[config.mk]
export PLATFORM = asap7
export DESIGN_NAME = set_rate_ctrl_flat
export DESIGN_NICKNAME = d
export VERILOG_FILES = /design/src/rtl/set_rate_ctrl_if.sv /design/src/rtl/set_rate_ctrl.sv /design/src/flat_wrapper.sv
export SDC_FILE = /design/constraint.sdc
export NUM_CORES = 1
export LEC_CHECK = 0
export BUFFER_PORTS_ARGS = -buffer_cell BUFx4_ASAP7_75t_R
export CORE_MARGIN = 3
export CORE_UTILIZATION = 30
export CORNER = BC
export CTS_CLUSTER_SIZE = 8
export DETAILED_ROUTE_END_ITERATION = 10
export PLACE_DENSITY_LB_ADDON = 0.15
export SYNTH_ARGS = -nofsm -noshare
export SYNTH_HDL_FRONTEND = slang
export SYNTH_SLANG_ARGS = --single-unit
[constraint.sdc]
# times in ps, capacitances in fF
create_clock -name i_clk -period 300 [get_ports i_clk]
set_input_delay 30 -clock i_clk [delete_from_list [all_inputs] [get_ports i_clk]]
set_output_delay 30 -clock i_clk [all_outputs]
set_load 1 [all_outputs]
[src/rtl/set_rate_ctrl_if.sv]
// set_rate_ctrl_if: set-button inputs, clock-generator strobes and increment/mode outputs of set_rate_ctrl
interface set_rate_ctrl_if;
    logic       i_set_btn;
    logic       i_slow_set_stb;
    logic       i_fast_set_stb;
    logic       o_inc_stb;
    logic [1:0] o_mode;
    modport master (output i_set_btn, i_slow_set_stb, i_fast_set_stb, input o_inc_stb, o_mode);
    modport slave (input i_set_btn, i_slow_set_stb, i_fast_set_stb, output o_inc_stb, o_mode);
endinterface

[src/rtl/set_rate_ctrl.sv]
// set_rate_ctrl: set-button auto-repeat (press, hold delay, slow then fast increments); FAST state built only with SET_RATE_FAST_EN
module set_rate_ctrl #(
    parameter int HOLD_DELAY = 2,
    parameter int SLOW_COUNT = 4
) (
    input logic          i_clk,
    input logic          i_reset_n,
    set_rate_ctrl_if.slave bus
);
    typedef enum logic [1:0] {IDLE = 2'd0, WAIT = 2'd1, SLOW = 2'd2, FAST = 2'd3} state_t;
    state_t     state, state_nx;
    logic [3:0] cnt, cnt_nx, cnt_inc;
    logic       btn_q, inc_q, inc_nx, press;
    assign press   = bus.i_set_btn & ~btn_q;
    assign cnt_inc = (cnt == 4'hf) ? cnt : cnt + 4'd1;
`ifndef SET_RATE_FAST_EN
    logic unused_fast;
    assign unused_fast = bus.i_fast_set_stb;
`endif
    // btn_q resets high so a button held through reset release is not a press
    always_ff @(posedge i_clk or negedge i_reset_n) begin
        if (!i_reset_n) begin
            state <= IDLE;
            cnt   <= '0;
            btn_q <= 1'b1;
            inc_q <= 1'b0;
        end else begin
            state <= state_nx;
            cnt   <= cnt_nx;
            btn_q <= bus.i_set_btn;
            inc_q <= inc_nx;
        end
    end
    // release beats any coincident strobe; !inc_q keeps pulses from abutting
    always_comb begin
        state_nx = state;
        cnt_nx   = cnt;
        inc_nx   = 1'b0;
        case (state)
            IDLE: if (press) begin
                state_nx = WAIT;
                cnt_nx   = '0;
                inc_nx   = 1'b1;
            end
            WAIT: if (!bus.i_set_btn) begin
                state_nx = IDLE;
                cnt_nx   = '0;
            end else if (bus.i_slow_set_stb) begin
                state_nx = (cnt_inc == 4'(HOLD_DELAY)) ? SLOW : WAIT;
                cnt_nx   = (cnt_inc == 4'(HOLD_DELAY)) ? 4'd0 : cnt_inc;
            end
            SLOW: if (!bus.i_set_btn) begin
                state_nx = IDLE;
                cnt_nx   = '0;
            end else if (bus.i_slow_set_stb && !inc_q) begin
                inc_nx = 1'b1;
                cnt_nx = cnt_inc;
`ifdef SET_RATE_FAST_EN
                state_nx = (cnt_inc == 4'(SLOW_COUNT)) ? FAST : SLOW;
`endif
            end
`ifdef SET_RATE_FAST_EN
            FAST: if (!bus.i_set_btn) begin
                state_nx = IDLE;
                cnt_nx   = '0;
            end else if (bus.i_fast_set_stb && !inc_q) begin
                inc_nx = 1'b1;
            end
`endif
            default: begin
                state_nx = IDLE;
                cnt_nx   = '0;
            end
        endcase
    end
    assign bus.o_inc_stb = inc_q;
    assign bus.o_mode    = state;
endmodule

[src/flat_wrapper.sv]
// flat-port wrapper written by rule: the top's interface ports become plain ports
module set_rate_ctrl_flat 
#(
    parameter int HOLD_DELAY = 2,
    parameter int SLOW_COUNT = 4
)
  (i_clk, i_reset_n, bus_i_set_btn, bus_i_slow_set_stb, bus_i_fast_set_stb, bus_o_inc_stb, bus_o_mode);
  set_rate_ctrl_if bus_i ();
  input logic i_clk;
  input logic i_reset_n;
  input wire logic [$bits(bus_i.i_set_btn)-1:0] bus_i_set_btn;
  input wire logic [$bits(bus_i.i_slow_set_stb)-1:0] bus_i_slow_set_stb;
  input wire logic [$bits(bus_i.i_fast_set_stb)-1:0] bus_i_fast_set_stb;
  output wire logic [$bits(bus_i.o_inc_stb)-1:0] bus_o_inc_stb;
  output wire logic [$bits(bus_i.o_mode)-1:0] bus_o_mode;
  assign bus_i.i_set_btn = bus_i_set_btn;
  assign bus_i.i_slow_set_stb = bus_i_slow_set_stb;
  assign bus_i.i_fast_set_stb = bus_i_fast_set_stb;
  assign bus_o_inc_stb = bus_i.o_inc_stb;
  assign bus_o_mode = bus_i.o_mode;
  set_rate_ctrl #(.HOLD_DELAY(HOLD_DELAY), .SLOW_COUNT(SLOW_COUNT)) u_core (.i_clk(i_clk), .i_reset_n(i_reset_n), .bus(bus_i));
endmodule
==> results of run 1 <==
-- kinds of logic after synthesis --
logic type / after synthesis / synth area share
xor+xnor: 1 / 0.0212
compound gates: 15 / 0.241
simple gates: 18 / 0.234
flops: 8 / 0.402
buf+inv: 12 / 0.0965
other cells: 1 / 0.00579
-- power groups by stage --
| stage | combinational [W] | clock, W | sequential, W |
|---|---|---|---|
| after floorplan | 0.0000316 | 0 | 0.0000382 |
| after global placement | 0.0000347 | 0 | 0.0000403 |
| after detailed placement | 0.0000347 | 0 | 0.0000403 |
| after CTS | 0.0000350 | 0.0000278 | 0.0000397 |
| after global routing | 0.0000367 | 0.0000296 | 0.0000401 |
| final | 0.0000346 | 0.0000269 | 0.0000397 |
-- through the flow --
| stage | cells | setup slack, ps | instance area (um^2) |
|---|---|---|---|
| floorplan | 62 | 134 | 7.86 |
| global placement | 99 | 125 | 9.13 |
| detailed placement | 99 | 125 | 9.13 |
| CTS | 103 | 124 | 9.42 |
| global route | 103 | 119 | 9.42 |
| finish | 103 | 123 | 9.42 |
-- worst max-delay path, stage by stage (launching register included) --
cell and delay (ps):
DFFASRHQNx1 58, XOR2x2 37, AND3x1 29, OA21x2 21, AO31x2 17
-- layout by cell type (no fill, tap or decap), drive strengths merged, types with 3 or more instances in the layout --
cell type  synthesis  layout
AND3               3       3
DFFASRHQN          8       8
BUF                3      10
OA211              4       4
AOI21              3       3
TIEHI              1       8
INV                9       9
AND2               4       4
OR3                3       3
OA21               3       3
-- Yosys cell counts --
cell type / instances
NOR3x1: 1
OA211x2: 4
INVx1: 9
AO31x2: 1
AOI22x1: 1
AND2x4: 1
AO32x1: 2
OR3x1: 3
NOR2x1: 2
AND3x1: 3
XOR2x2: 1
BUFx6f: 1
AND2x2: 3
AOI21x1: 3
BUFx4: 1
AO21x1: 1
OA21x2: 3
NAND2x1: 2
DFFASRHQNx1: 8
OR4x1: 2
BUFx3: 1
TIEHIx1: 1
AND5x1: 1
-- final cells by class --
class / instances / area, um^2
Clock buffer: 3 / 0.219
Fill cell: 132 / 13.4
Inverter: 9 / 0.394
Multi-Input combinational cell: 34 / 3.75
Sequential cell: 8 / 3.03
Tap cell: 34 / 0.991
Tie cell: 8 / 0.350
Timing Repair Buffer: 7 / 0.685
-- what timing repair did --
action | CTS | global route
endpoints found under the hold margin | 1 | 0
setup buffers | 0 | 0
hold buffers | 1 | 0
-- registers in the layout, indices dropped and copies added, names as in the netlist --
signal	flops
u_core.bus.o_mode	2
u_core.btn_q	1
u_core.bus.o_inc_stb	1
u_core.cnt	4
-- metal layers --
metal | wire length [um] | part of all wire | track usage | vias to the layer above
M3 | 56 | 0.40 | 0.0242 | 16
M1 | - | - | - | 211
M2 | 61 | 0.44 | 0.0321 | 292
M5 | 9 | 0.064 | 0.00851 | 0
M6 | 0 | 0 | 0 | 0
M4 | 12 | 0.086 | 0.0114 | 9
M7 | 0 | 0 | 0 | -
-- worst paths after layout --
path                                 endpoint  cells after the start  slack [ps]
worst max-delay path            u_core.cnt[1]                      4         123
worst min-delay path             u_core.btn_q                      1          12
worst max register to register  u_core.cnt[1]                      4         123
worst min register to register  u_core.cnt[3]                      1          50
max in group asynchronous        u_core.btn_q                      2         269
min in group asynchronous       u_core.cnt[0]                      2          12
==> results.toml, run 1 <==
[run_status]
status = "complete, no violations"

[global_routing]
grt_overflow_total = 0
grt_use_total = 0.0153
grt_pass1_vias = 505
grt_max_degree = 11
grt_pass1_wl_um = 235

[route]
drtIter0Drc = 16
via_per_inst = 5.13
drc_errors = 0
drt.antenna.violating_nets = 0
wl_um = 140
first_pass_iters = 2
wl_per_cell_um = 1.36
vias = 528

[power_and_ir_drop]
p_int_w = 0.0000642
p_per_area_nw_per_um2 = 10800
switching_power_w = 0.0000371
power_w = 0.000101
clkPwrFrac = 0.266
p_seq_frac = 0.392
p_sw_frac = 0.366
vdd_drop_max_v = 0.00245
pwr-share-comb = 0.342
leakage_nw = 4.27

[sta]
slew_violations = 0
grt_setup_unrepaired = "false"
fin_crit_sh = 0.589
worst_pin_slew_ps = 48.0
max-slew-margin-rel = 0.850
hold_violations = 0
finalSetupViolations = 0
hold_slack_ps = 11.7
fin_setup_tns_ps = 0
clock_skew_ps = 1.36
period_minus_slack_ps = 177
fmax_ghz = 5.66

[clock_tree]
cts_tree = "built"
cts_made_buffers = 3
htree_levels = 1
insertion_delay_ps = 28
clock-sinks = 8
cts_buffer_depth = 2
cts_root_buffer = "BUFx2"
clk_pin_slew_worst_paths_ps = 11
cts_resized = 0

[logic_synthesis]
yosysTopAreaCell = "DFFASRHQNx1"
syn-instance-count = 55
avgSynthCellArea_um2 = 0.137
seq_area_frac_synth = 0.402
synth_seq_cells = 8
yosys_warnings = 1
ys_types = 23
synth_area_leaders = "DFFASRHQNx1 40%, OA211x2 6.2%, INVx1 5.2%"
synth_top_area_share = 0.402
syn_area_um2 = 7.55

[worst_hold_path]
hold_path_class = "in2reg"
min_from = "bus_i_set_btn"

[placed_design]
portBuffers = 6
dpl.hpwl_um = 112
routabilityCongestion = 0.453

[critical_path]
crit_start = "u_core.bus.o_mode[1]"
worstPathArrival_ps = 192
required_ps = 315
r2r-start = "u_core.bus.o_mode[1]"
critPathLaunchType = "register"
worstSetupPathType = "reg2reg"
cp_max_fo = 7
end_kind = "register"

[cells_and_area]
post-route-util = 0.413
area_growth_pct = 24.7
drive_gt1_frac = 0.333
insertedDiodeCount = 0
fin_nets = 76

[run]
cap_violations = 0

[floorplanning]
rows = 17
start_util = 0.331
ios = 8
core_area_um2 = 22.8
dieArea_um2 = 121
die_x_um = 11.0
die_h_um = 11.0
(Power assumes the default switching activity.)
==> inputs of run 2 (changes only) <==
--- a/config.mk
+++ b/config.mk
@@ -5,6 +5,7 @@
 export SDC_FILE = /design/constraint.sdc
 export NUM_CORES = 1
 export LEC_CHECK = 0
+export ABC_AREA = 1
 export BUFFER_PORTS_ARGS = -buffer_cell BUFx4_ASAP7_75t_R
 export CORE_MARGIN = 3
 export CORE_UTILIZATION = 30
==> constraint.sdc (replaced) <==
# times in ps, capacitances in fF
create_clock -name i_clk -period 155 [get_ports i_clk]
set_input_delay 15.5 -clock i_clk [delete_from_list [all_inputs] [get_ports i_clk]]
set_output_delay 15.5 -clock i_clk [all_outputs]
set_load 1 [all_outputs]
==> run 2 against run 1 <==
- the run now ends with negative setup slack unresolved
- sequential share of layout area fell by 7.7 points
- non-clock buffer count rose by 12
- synthesized cell count rose by 31%
- largest cell class unchanged
==> results.toml, run 2 <==
[global_routing]
grt_overflow_total = 0
grt_pass1_wl_um = 291
grt_use_total = 0.0171
grt_pass1_vias = 655
grt_max_degree = 8

[logic_synthesis]
synthFlopType = "DFFASRHQNx1"
yosysTopAreaCell = "DFFASRHQNx1"
synth_area_leaders = "DFFASRHQNx1 33%, NAND2x1 16%, NOR2x1 9.6%"
synth_seq_cells = 8
yosys_warnings = 1
synth_top_area_share = 0.332
syn_area_um2 = 9.14
yosysMostFrequentCell = "NAND2x1"
avgSynthCellArea_um2 = 0.127
async_reset_ff_frac = 1.00
ys_types = 20
syn-instance-count = 72
seq_area_frac_synth = 0.332
synth_common_cells = "17 x NAND2x1, 10 x NOR2x1, 8 x DFFASRHQNx1, 8 x INVx1, 6 x AOI21x1"

[sta]
max-slew-margin-rel = 0.851
clock_skew_ps = 1.21
fin_setup_tns_ps = -1.31
finalSetupViolations = 4
fin_crit_sh = 1.00
hold_violations = 0
grt_setup_unrepaired = "true"
fmax_ghz = 6.43
worst_pin_slew_ps = 47.7
slew_violations = 0
period_minus_slack_ps = 155
setup_ws_ps = -0.483

[clock_tree]
cts_root_buffer = "BUFx2"
cts_tree = "built"
clock-sinks = 8
insertion_delay_ps = 28
cts_made_buffers = 3
cts_buffer_depth = 2
cts_resized = 0
htree_levels = 1
clk_pin_slew_worst_paths_ps = 12

[floorplanning]
die_x_um = 11.5
core_area_um2 = 28.0
rows = 19
ios = 8
die_h_um = 11.5
dieArea_um2 = 133
start_util = 0.327

[critical_path]
worst_path_dominant_cell_family = "flip-flops"
cp_max_fo = 4
r2r-start = "u_core.bus.o_mode[1]"
crit_buf_inv = 2
reg2regPathDepth = 8
crit_chain = "BUFx6f > NAND2x2 > BUFx3 > NOR2x1 > NOR2x1 > AOI21x1 > NAND2x1 > NAND2x1"
r2r-end = "u_core.cnt[2]"
worstSetupPathType = "reg2reg"
slowest_stage = "DFFASRHQNx1"
r2r_setup_slack_ps = -0.5
end_kind = "register"
worstPathArrival_ps = 170
critPathMaxStageDelay_ps = 46
critPathLaunchType = "register"
required_ps = 170

[route]
first_pass_iters = 2
drt.antenna.violating_nets = 0
wl_m3_um = 72
wl_um = 166
wl_m4_um = 7
routedLengthm2_um = 71
drtIter0Drc = 6
via_per_inst = 4.48
wl_per_cell_um = 1.21
vias = 614
drc_errors = 0

[power_and_ir_drop]
p_per_area_nw_per_um2 = 32800
leakage_nw = 6.68
p_seq_frac = 0.226
vdd_drop_max_v = 0.00993
p_int_w = 0.000221
clkPwrFrac = 0.133
p_sw_frac = 0.454
switching_power_w = 0.000184
pwr-share-comb = 0.641

[cells_and_area]
layout_common_cells = "17 x NAND2x1, 10 x NOR2x1, 8 x INVx1, 8 x DFFASRHQNx1, 8 x TIEHIx1"
fin_cells = 137
fin_nets = 106
area_growth_pct = 35.2
final_common_cell = "NAND2x1"
post-route-util = 0.442
largest_reg_flops = 4
fin_area_um2 = 12.4
regMostFlops = "u_core.cnt"
drive_gt1_frac = 0.333
insertedDiodeCount = 0

[placed_design]
dpl.hpwl_um = 130
place_area_um2 = 11.5
portBuffers = 6
pre_cts_ws_ps = -7.04
place_inst = 127
routabilityCongestion = 0.448

[run]
cap_violations = 0

[worst_hold_path]
hold_path_class = "in2async"

[run_status]
status = "finished with violations"
violations = "negative setup slack"
[run 2: changes by cell type after synthesis, moves of 2 or more]
cell / before / now
NAND2x1: 2 / 17
NOR2x1: 2 / 10
NAND2x2: 0 / 4
OA211x2: 4 / 0
AOI21x1: 3 / 6
OA21x2: 3 / 0
OR3x1: 3 / 0
AND3x1: 3 / 1
AO21x1: 1 / 3
OR4x1: 2 / 0
[run 2: final cells by class]
| type | instances | area [um^2] |
|---|---|---|
| fill | 168 | 15.6 |
| multi-input combinational | 51 | 5.35 |
| sequential | 8 | 3.03 |
| timing repair buffer | 19 | 1.81 |
| tap | 38 | 1.11 |
| inverter | 10 | 0.496 |
| tie | 8 | 0.350 |
| clock buffer | 3 | 0.219 |
[run 2: repair_timing]
item / CTS / global route
setup buffers: 3 / 0
endpoints found under the setup margin: 6 / 4
hold endpoints to repair: 9 / 0
pin swaps: 11 / 0
hold buffers: 4 / 0
[run 2: per-stage QoR]
stage / hold slack, ps / power [W]
2_1_floorplan: -10.3 / 0.000282
3_3_place_gp: 21.5 / 0.000340
3_5_place_dp: 21.6 / 0.000340
4_1_cts: 5.62 / 0.000410
5_1_grt: 5.98 / 0.000424
6_report: 6.07 / 0.000405
[run 2: kinds of logic after synthesis]
family                    after synthesis  synth area share
buffers and inverters                  12            0.0781
AOI/OAI and AO/OA                      11             0.131
other                                   1           0.00478
and+or+nand+nor                        38             0.419
xor gates and xnor gates                2            0.0351
DFF                                     8             0.332
[run 2: worst max-delay path by stage]
| stage | from | end | cells after the start |
|---|---|---|---|
| after floorplan | u_core.bus.o_mode[1] | u_core.cnt[0] | 7 |
| after global placement | u_core.bus.o_mode[1] | u_core.cnt[2] | 7 |
| after detailed placement | u_core.bus.o_mode[1] | u_core.cnt[1] | 6 |
| after CTS | u_core.bus.o_mode[1] | u_core.cnt[1] | 8 |
| after global routing | u_core.bus.o_mode[1] | u_core.cnt[2] | 8 |
| final | u_core.bus.o_mode[1] | u_core.cnt[2] | 8 |
[run 2: worst reg2reg max path, stage delays in order, from the launching register on]
cell and delay, ps:
DFFASRHQNx1 46, BUFx6f 17, NAND2x2 9, BUFx3 14
NOR2x1 8, NOR2x1 9, AOI21x1 20, NAND2x1 11
NAND2x1 8
[run 2: power by group through the flow]
stage / Sequential, W / Combinational (W) / Clock, W
2_1_floorplan: 0.0000892 / 0.000193 / 0
3_5_place_dp: 0.0000946 / 0.000246 / 0
5_1_grt: 0.0000927 / 0.000273 / 0.0000583
3_3_place_gp: 0.0000944 / 0.000245 / 0
4_1_cts: 0.0000918 / 0.000263 / 0.0000551
6_report: 0.0000916 / 0.000260 / 0.0000540
[run 2: metal layers]
layer / GRT usage / share of wire
M7: 0 / 0
M6: 0 / 0
M5: 0.0110 / 0.084
M4: 0.00710 / 0.042
M3: 0.0290 / 0.43
M2: 0.0370 / 0.43
==> inputs of run 3 (changes only) <==
--- a/config.mk
+++ b/config.mk
@@ -10,9 +10,9 @@
 export CORE_MARGIN = 3
 export CORE_UTILIZATION = 30
 export CORNER = BC
+export CTS_CLUSTER_DIAMETER = 25
 export CTS_CLUSTER_SIZE = 8
 export DETAILED_ROUTE_END_ITERATION = 10
-export PLACE_DENSITY_LB_ADDON = 0.15
 export SYNTH_ARGS = -nofsm -noshare
 export SYNTH_HDL_FRONTEND = slang
 export SYNTH_SLANG_ARGS = --single-unit
==> run 3 against run 2 <==
- the flow still finishes with violations (negative setup slack)
- die area stayed put
- worst setup slack better by 0.43 ps
- design area rose by 1.4%
- via count is 1.8% higher
- clock power shrank 5.0%
- sequential power about the same
- critical endpoint is now u_core.cnt[3]
==> results.toml, run 3 (same netlist as run 2, synthesis figures left out) <==
[run_status]
status = "finished with violations"
violations = "negative setup slack"

[route]
routedLengthm2_um = 72
drc_errors = 0
wl_um = 163
wl_m3_um = 75
via_per_inst = 4.50
drt.antenna.violating_nets = 0
vias = 625
wl_m4_um = 11
wl_per_cell_um = 1.17
first_pass_iters = 2
drtIter0Drc = 7

[power_and_ir_drop]
clkPwrFrac = 0.125
p_per_area_nw_per_um2 = 32600
leakage_nw = 6.82
pwr-share-comb = 0.651
p_seq_frac = 0.223
p_sw_frac = 0.451
switching_power_w = 0.000184
vdd_drop_max_v = 0.0129
p_int_w = 0.000225

[global_routing]
grt_pass1_wl_um = 272
grt_use_m3 = 0.0294
grt_pass1_vias = 626
grtUsagem4 = 0.00798
use_m2 = 0.0347
grt_overflow_total = 0
grt_use_total = 0.0159
grt_busiest_layer = "M2"
grt_max_degree = 8

[sta]
grt_setup_unrepaired = "true"
max-slew-margin-rel = 0.860
clock_skew_ps = 1.50
finalSetupViolations = 1
hold_violations = 0
setup_ws_ps = -0.0547
fin_crit_sh = 1.00
fmax_ghz = 6.45
worst_pin_slew_ps = 44.7
slew_violations = 0
period_minus_slack_ps = 155

[clock_tree]
cts_buffer_depth = 2
cts_tree = "built"
clock-sinks = 8
cts_root_buffer = "BUFx2"
insertion_delay_ps = 28
clk_pin_slew_worst_paths_ps = 11
cts_made_buffers = 3
htree_levels = 1

[critical_path]
r2r-start = "u_core.bus.o_mode[1]"
worstPathArrival_ps = 170
crit_chain = "BUFx3 > NAND2x2 > INVx4 > NAND2x2 > NAND2x2 > OAI21x1 > NAND2x1 > NAND2x1"
end_kind = "register"
worst_path_dominant_cell_family = "simple AND/OR/NAND/NOR gates"
crit_buf_inv = 2
slowest_stage = "DFFASRHQNx1"
r2r-end = "u_core.cnt[3]"
critPathMaxStageDelay_ps = 45
worstSetupPathType = "reg2reg"
cp_common_cell = "NAND2x2"
required_ps = 170
reg2regPathDepth = 8
cp_max_fo = 4
critPathLaunchType = "register"
r2r_setup_slack_ps = -0.05

[cells_and_area]
fin_area_um2 = 12.5
regMostFlops = "u_core.cnt"
fin_cells = 139
fin_nets = 108
drive_gt1_frac = 0.356
final_common_cell = "NAND2x1"
insertedDiodeCount = 0
layout_common_cells = "17 x NAND2x1, 10 x BUFx3, 9 x NOR2x1"
largest_reg_flops = 4
area_growth_pct = 37.2
post-route-util = 0.448

[floorplanning]
ios = 8
die_x_um = 11.5
core_area_um2 = 28.0
die_h_um = 11.5
dieArea_um2 = 133
rows = 19
start_util = 0.327

[placed_design]
place_area_um2 = 11.7
place_inst = 129
routabilityCongestion = 0.454
portBuffers = 6
dpl.hpwl_um = 131

[run]
cap_violations = 0

[worst_hold_path]
hold_path_class = "in2async"
==> run 3: worst register-to-register path, delay by kind of cell, from the launching register on <==
family                 cells  stage delay, ps
DFF                        1              45
AOI/OAI and AO/OA          1              20
and+or+nand+nor            5              49
buffers and inverters      2              27
==> run 3: worst max-delay path by stage <==
stage	from	endpoint	slack (ps)	cells past startpoint
6_report	u_core.bus.o_mode[1]	u_core.cnt[3]	-0.05	8
5_1_grt	u_core.bus.o_mode[1]	u_core.cnt[0]	-7	8
4_1_cts	u_core.bus.o_mode[1]	u_core.cnt[2]	-1	8
3_5_place_dp	u_core.bus.o_mode[1]	u_core.cnt[1]	-8	6
3_3_place_gp	u_core.bus.o_mode[1]	u_core.cnt[1]	-6	6
2_1_floorplan	u_core.bus.o_mode[1]	u_core.cnt[0]	-5	7
==> run 3: timing repair <==
item,4_1_cts,5_1_grt
setup endpoints to repair,4,4
hold buffers,4,0
setup buffers,3,0
pin swaps,9,3
hold endpoints to repair,9,0
resized for setup,1,0
==> run 3: metrics by stage <==
step                      power (W)  setup WS (ps)  TNS [ps]  hold slack (ps)
after CTS                  0.000413          -1.43     -3.14             5.95
after detailed placement   0.000351          -7.72     -23.8             20.9
final                      0.000409        -0.0547   -0.0547             5.34
after global routing       0.000427          -7.01     -26.1             5.54
after global placement     0.000349          -5.56     -20.4             20.7
after floorplan            0.000282          -5.27     -18.6            -10.3
==> run 3: routing by layer <==
layer | vias to the layer above | share of wire
M7 | - | 0
M6 | 0 | 0
M5 | 0 | 0.018
M4 | 3 | 0.067
M3 | 19 | 0.46
M2 | 333 | 0.44
M1 | 270 | -
==> run 3: layout make-up <==
type | count | area (um^2)
clock buffers | 3 | 0.219
fillers | 169 | 15.4
inverters | 10 | 0.496
multi-input cells | 51 | 5.41
flip-flops and latches | 8 | 3.03
well taps | 38 | 1.11
tie cells | 8 | 0.350
repair buffers | 21 | 1.92
==> run 3: power by group through the flow <==
stage          sequential [W]  clock (W)  combinational (W)
2_1_floorplan       0.0000892          0           0.000193
3_3_place_gp        0.0000943          0           0.000255
3_5_place_dp        0.0000942          0           0.000257
4_1_cts             0.0000916  0.0000517           0.000270
5_1_grt             0.0000923  0.0000550           0.000280
6_report            0.0000914  0.0000513           0.000266
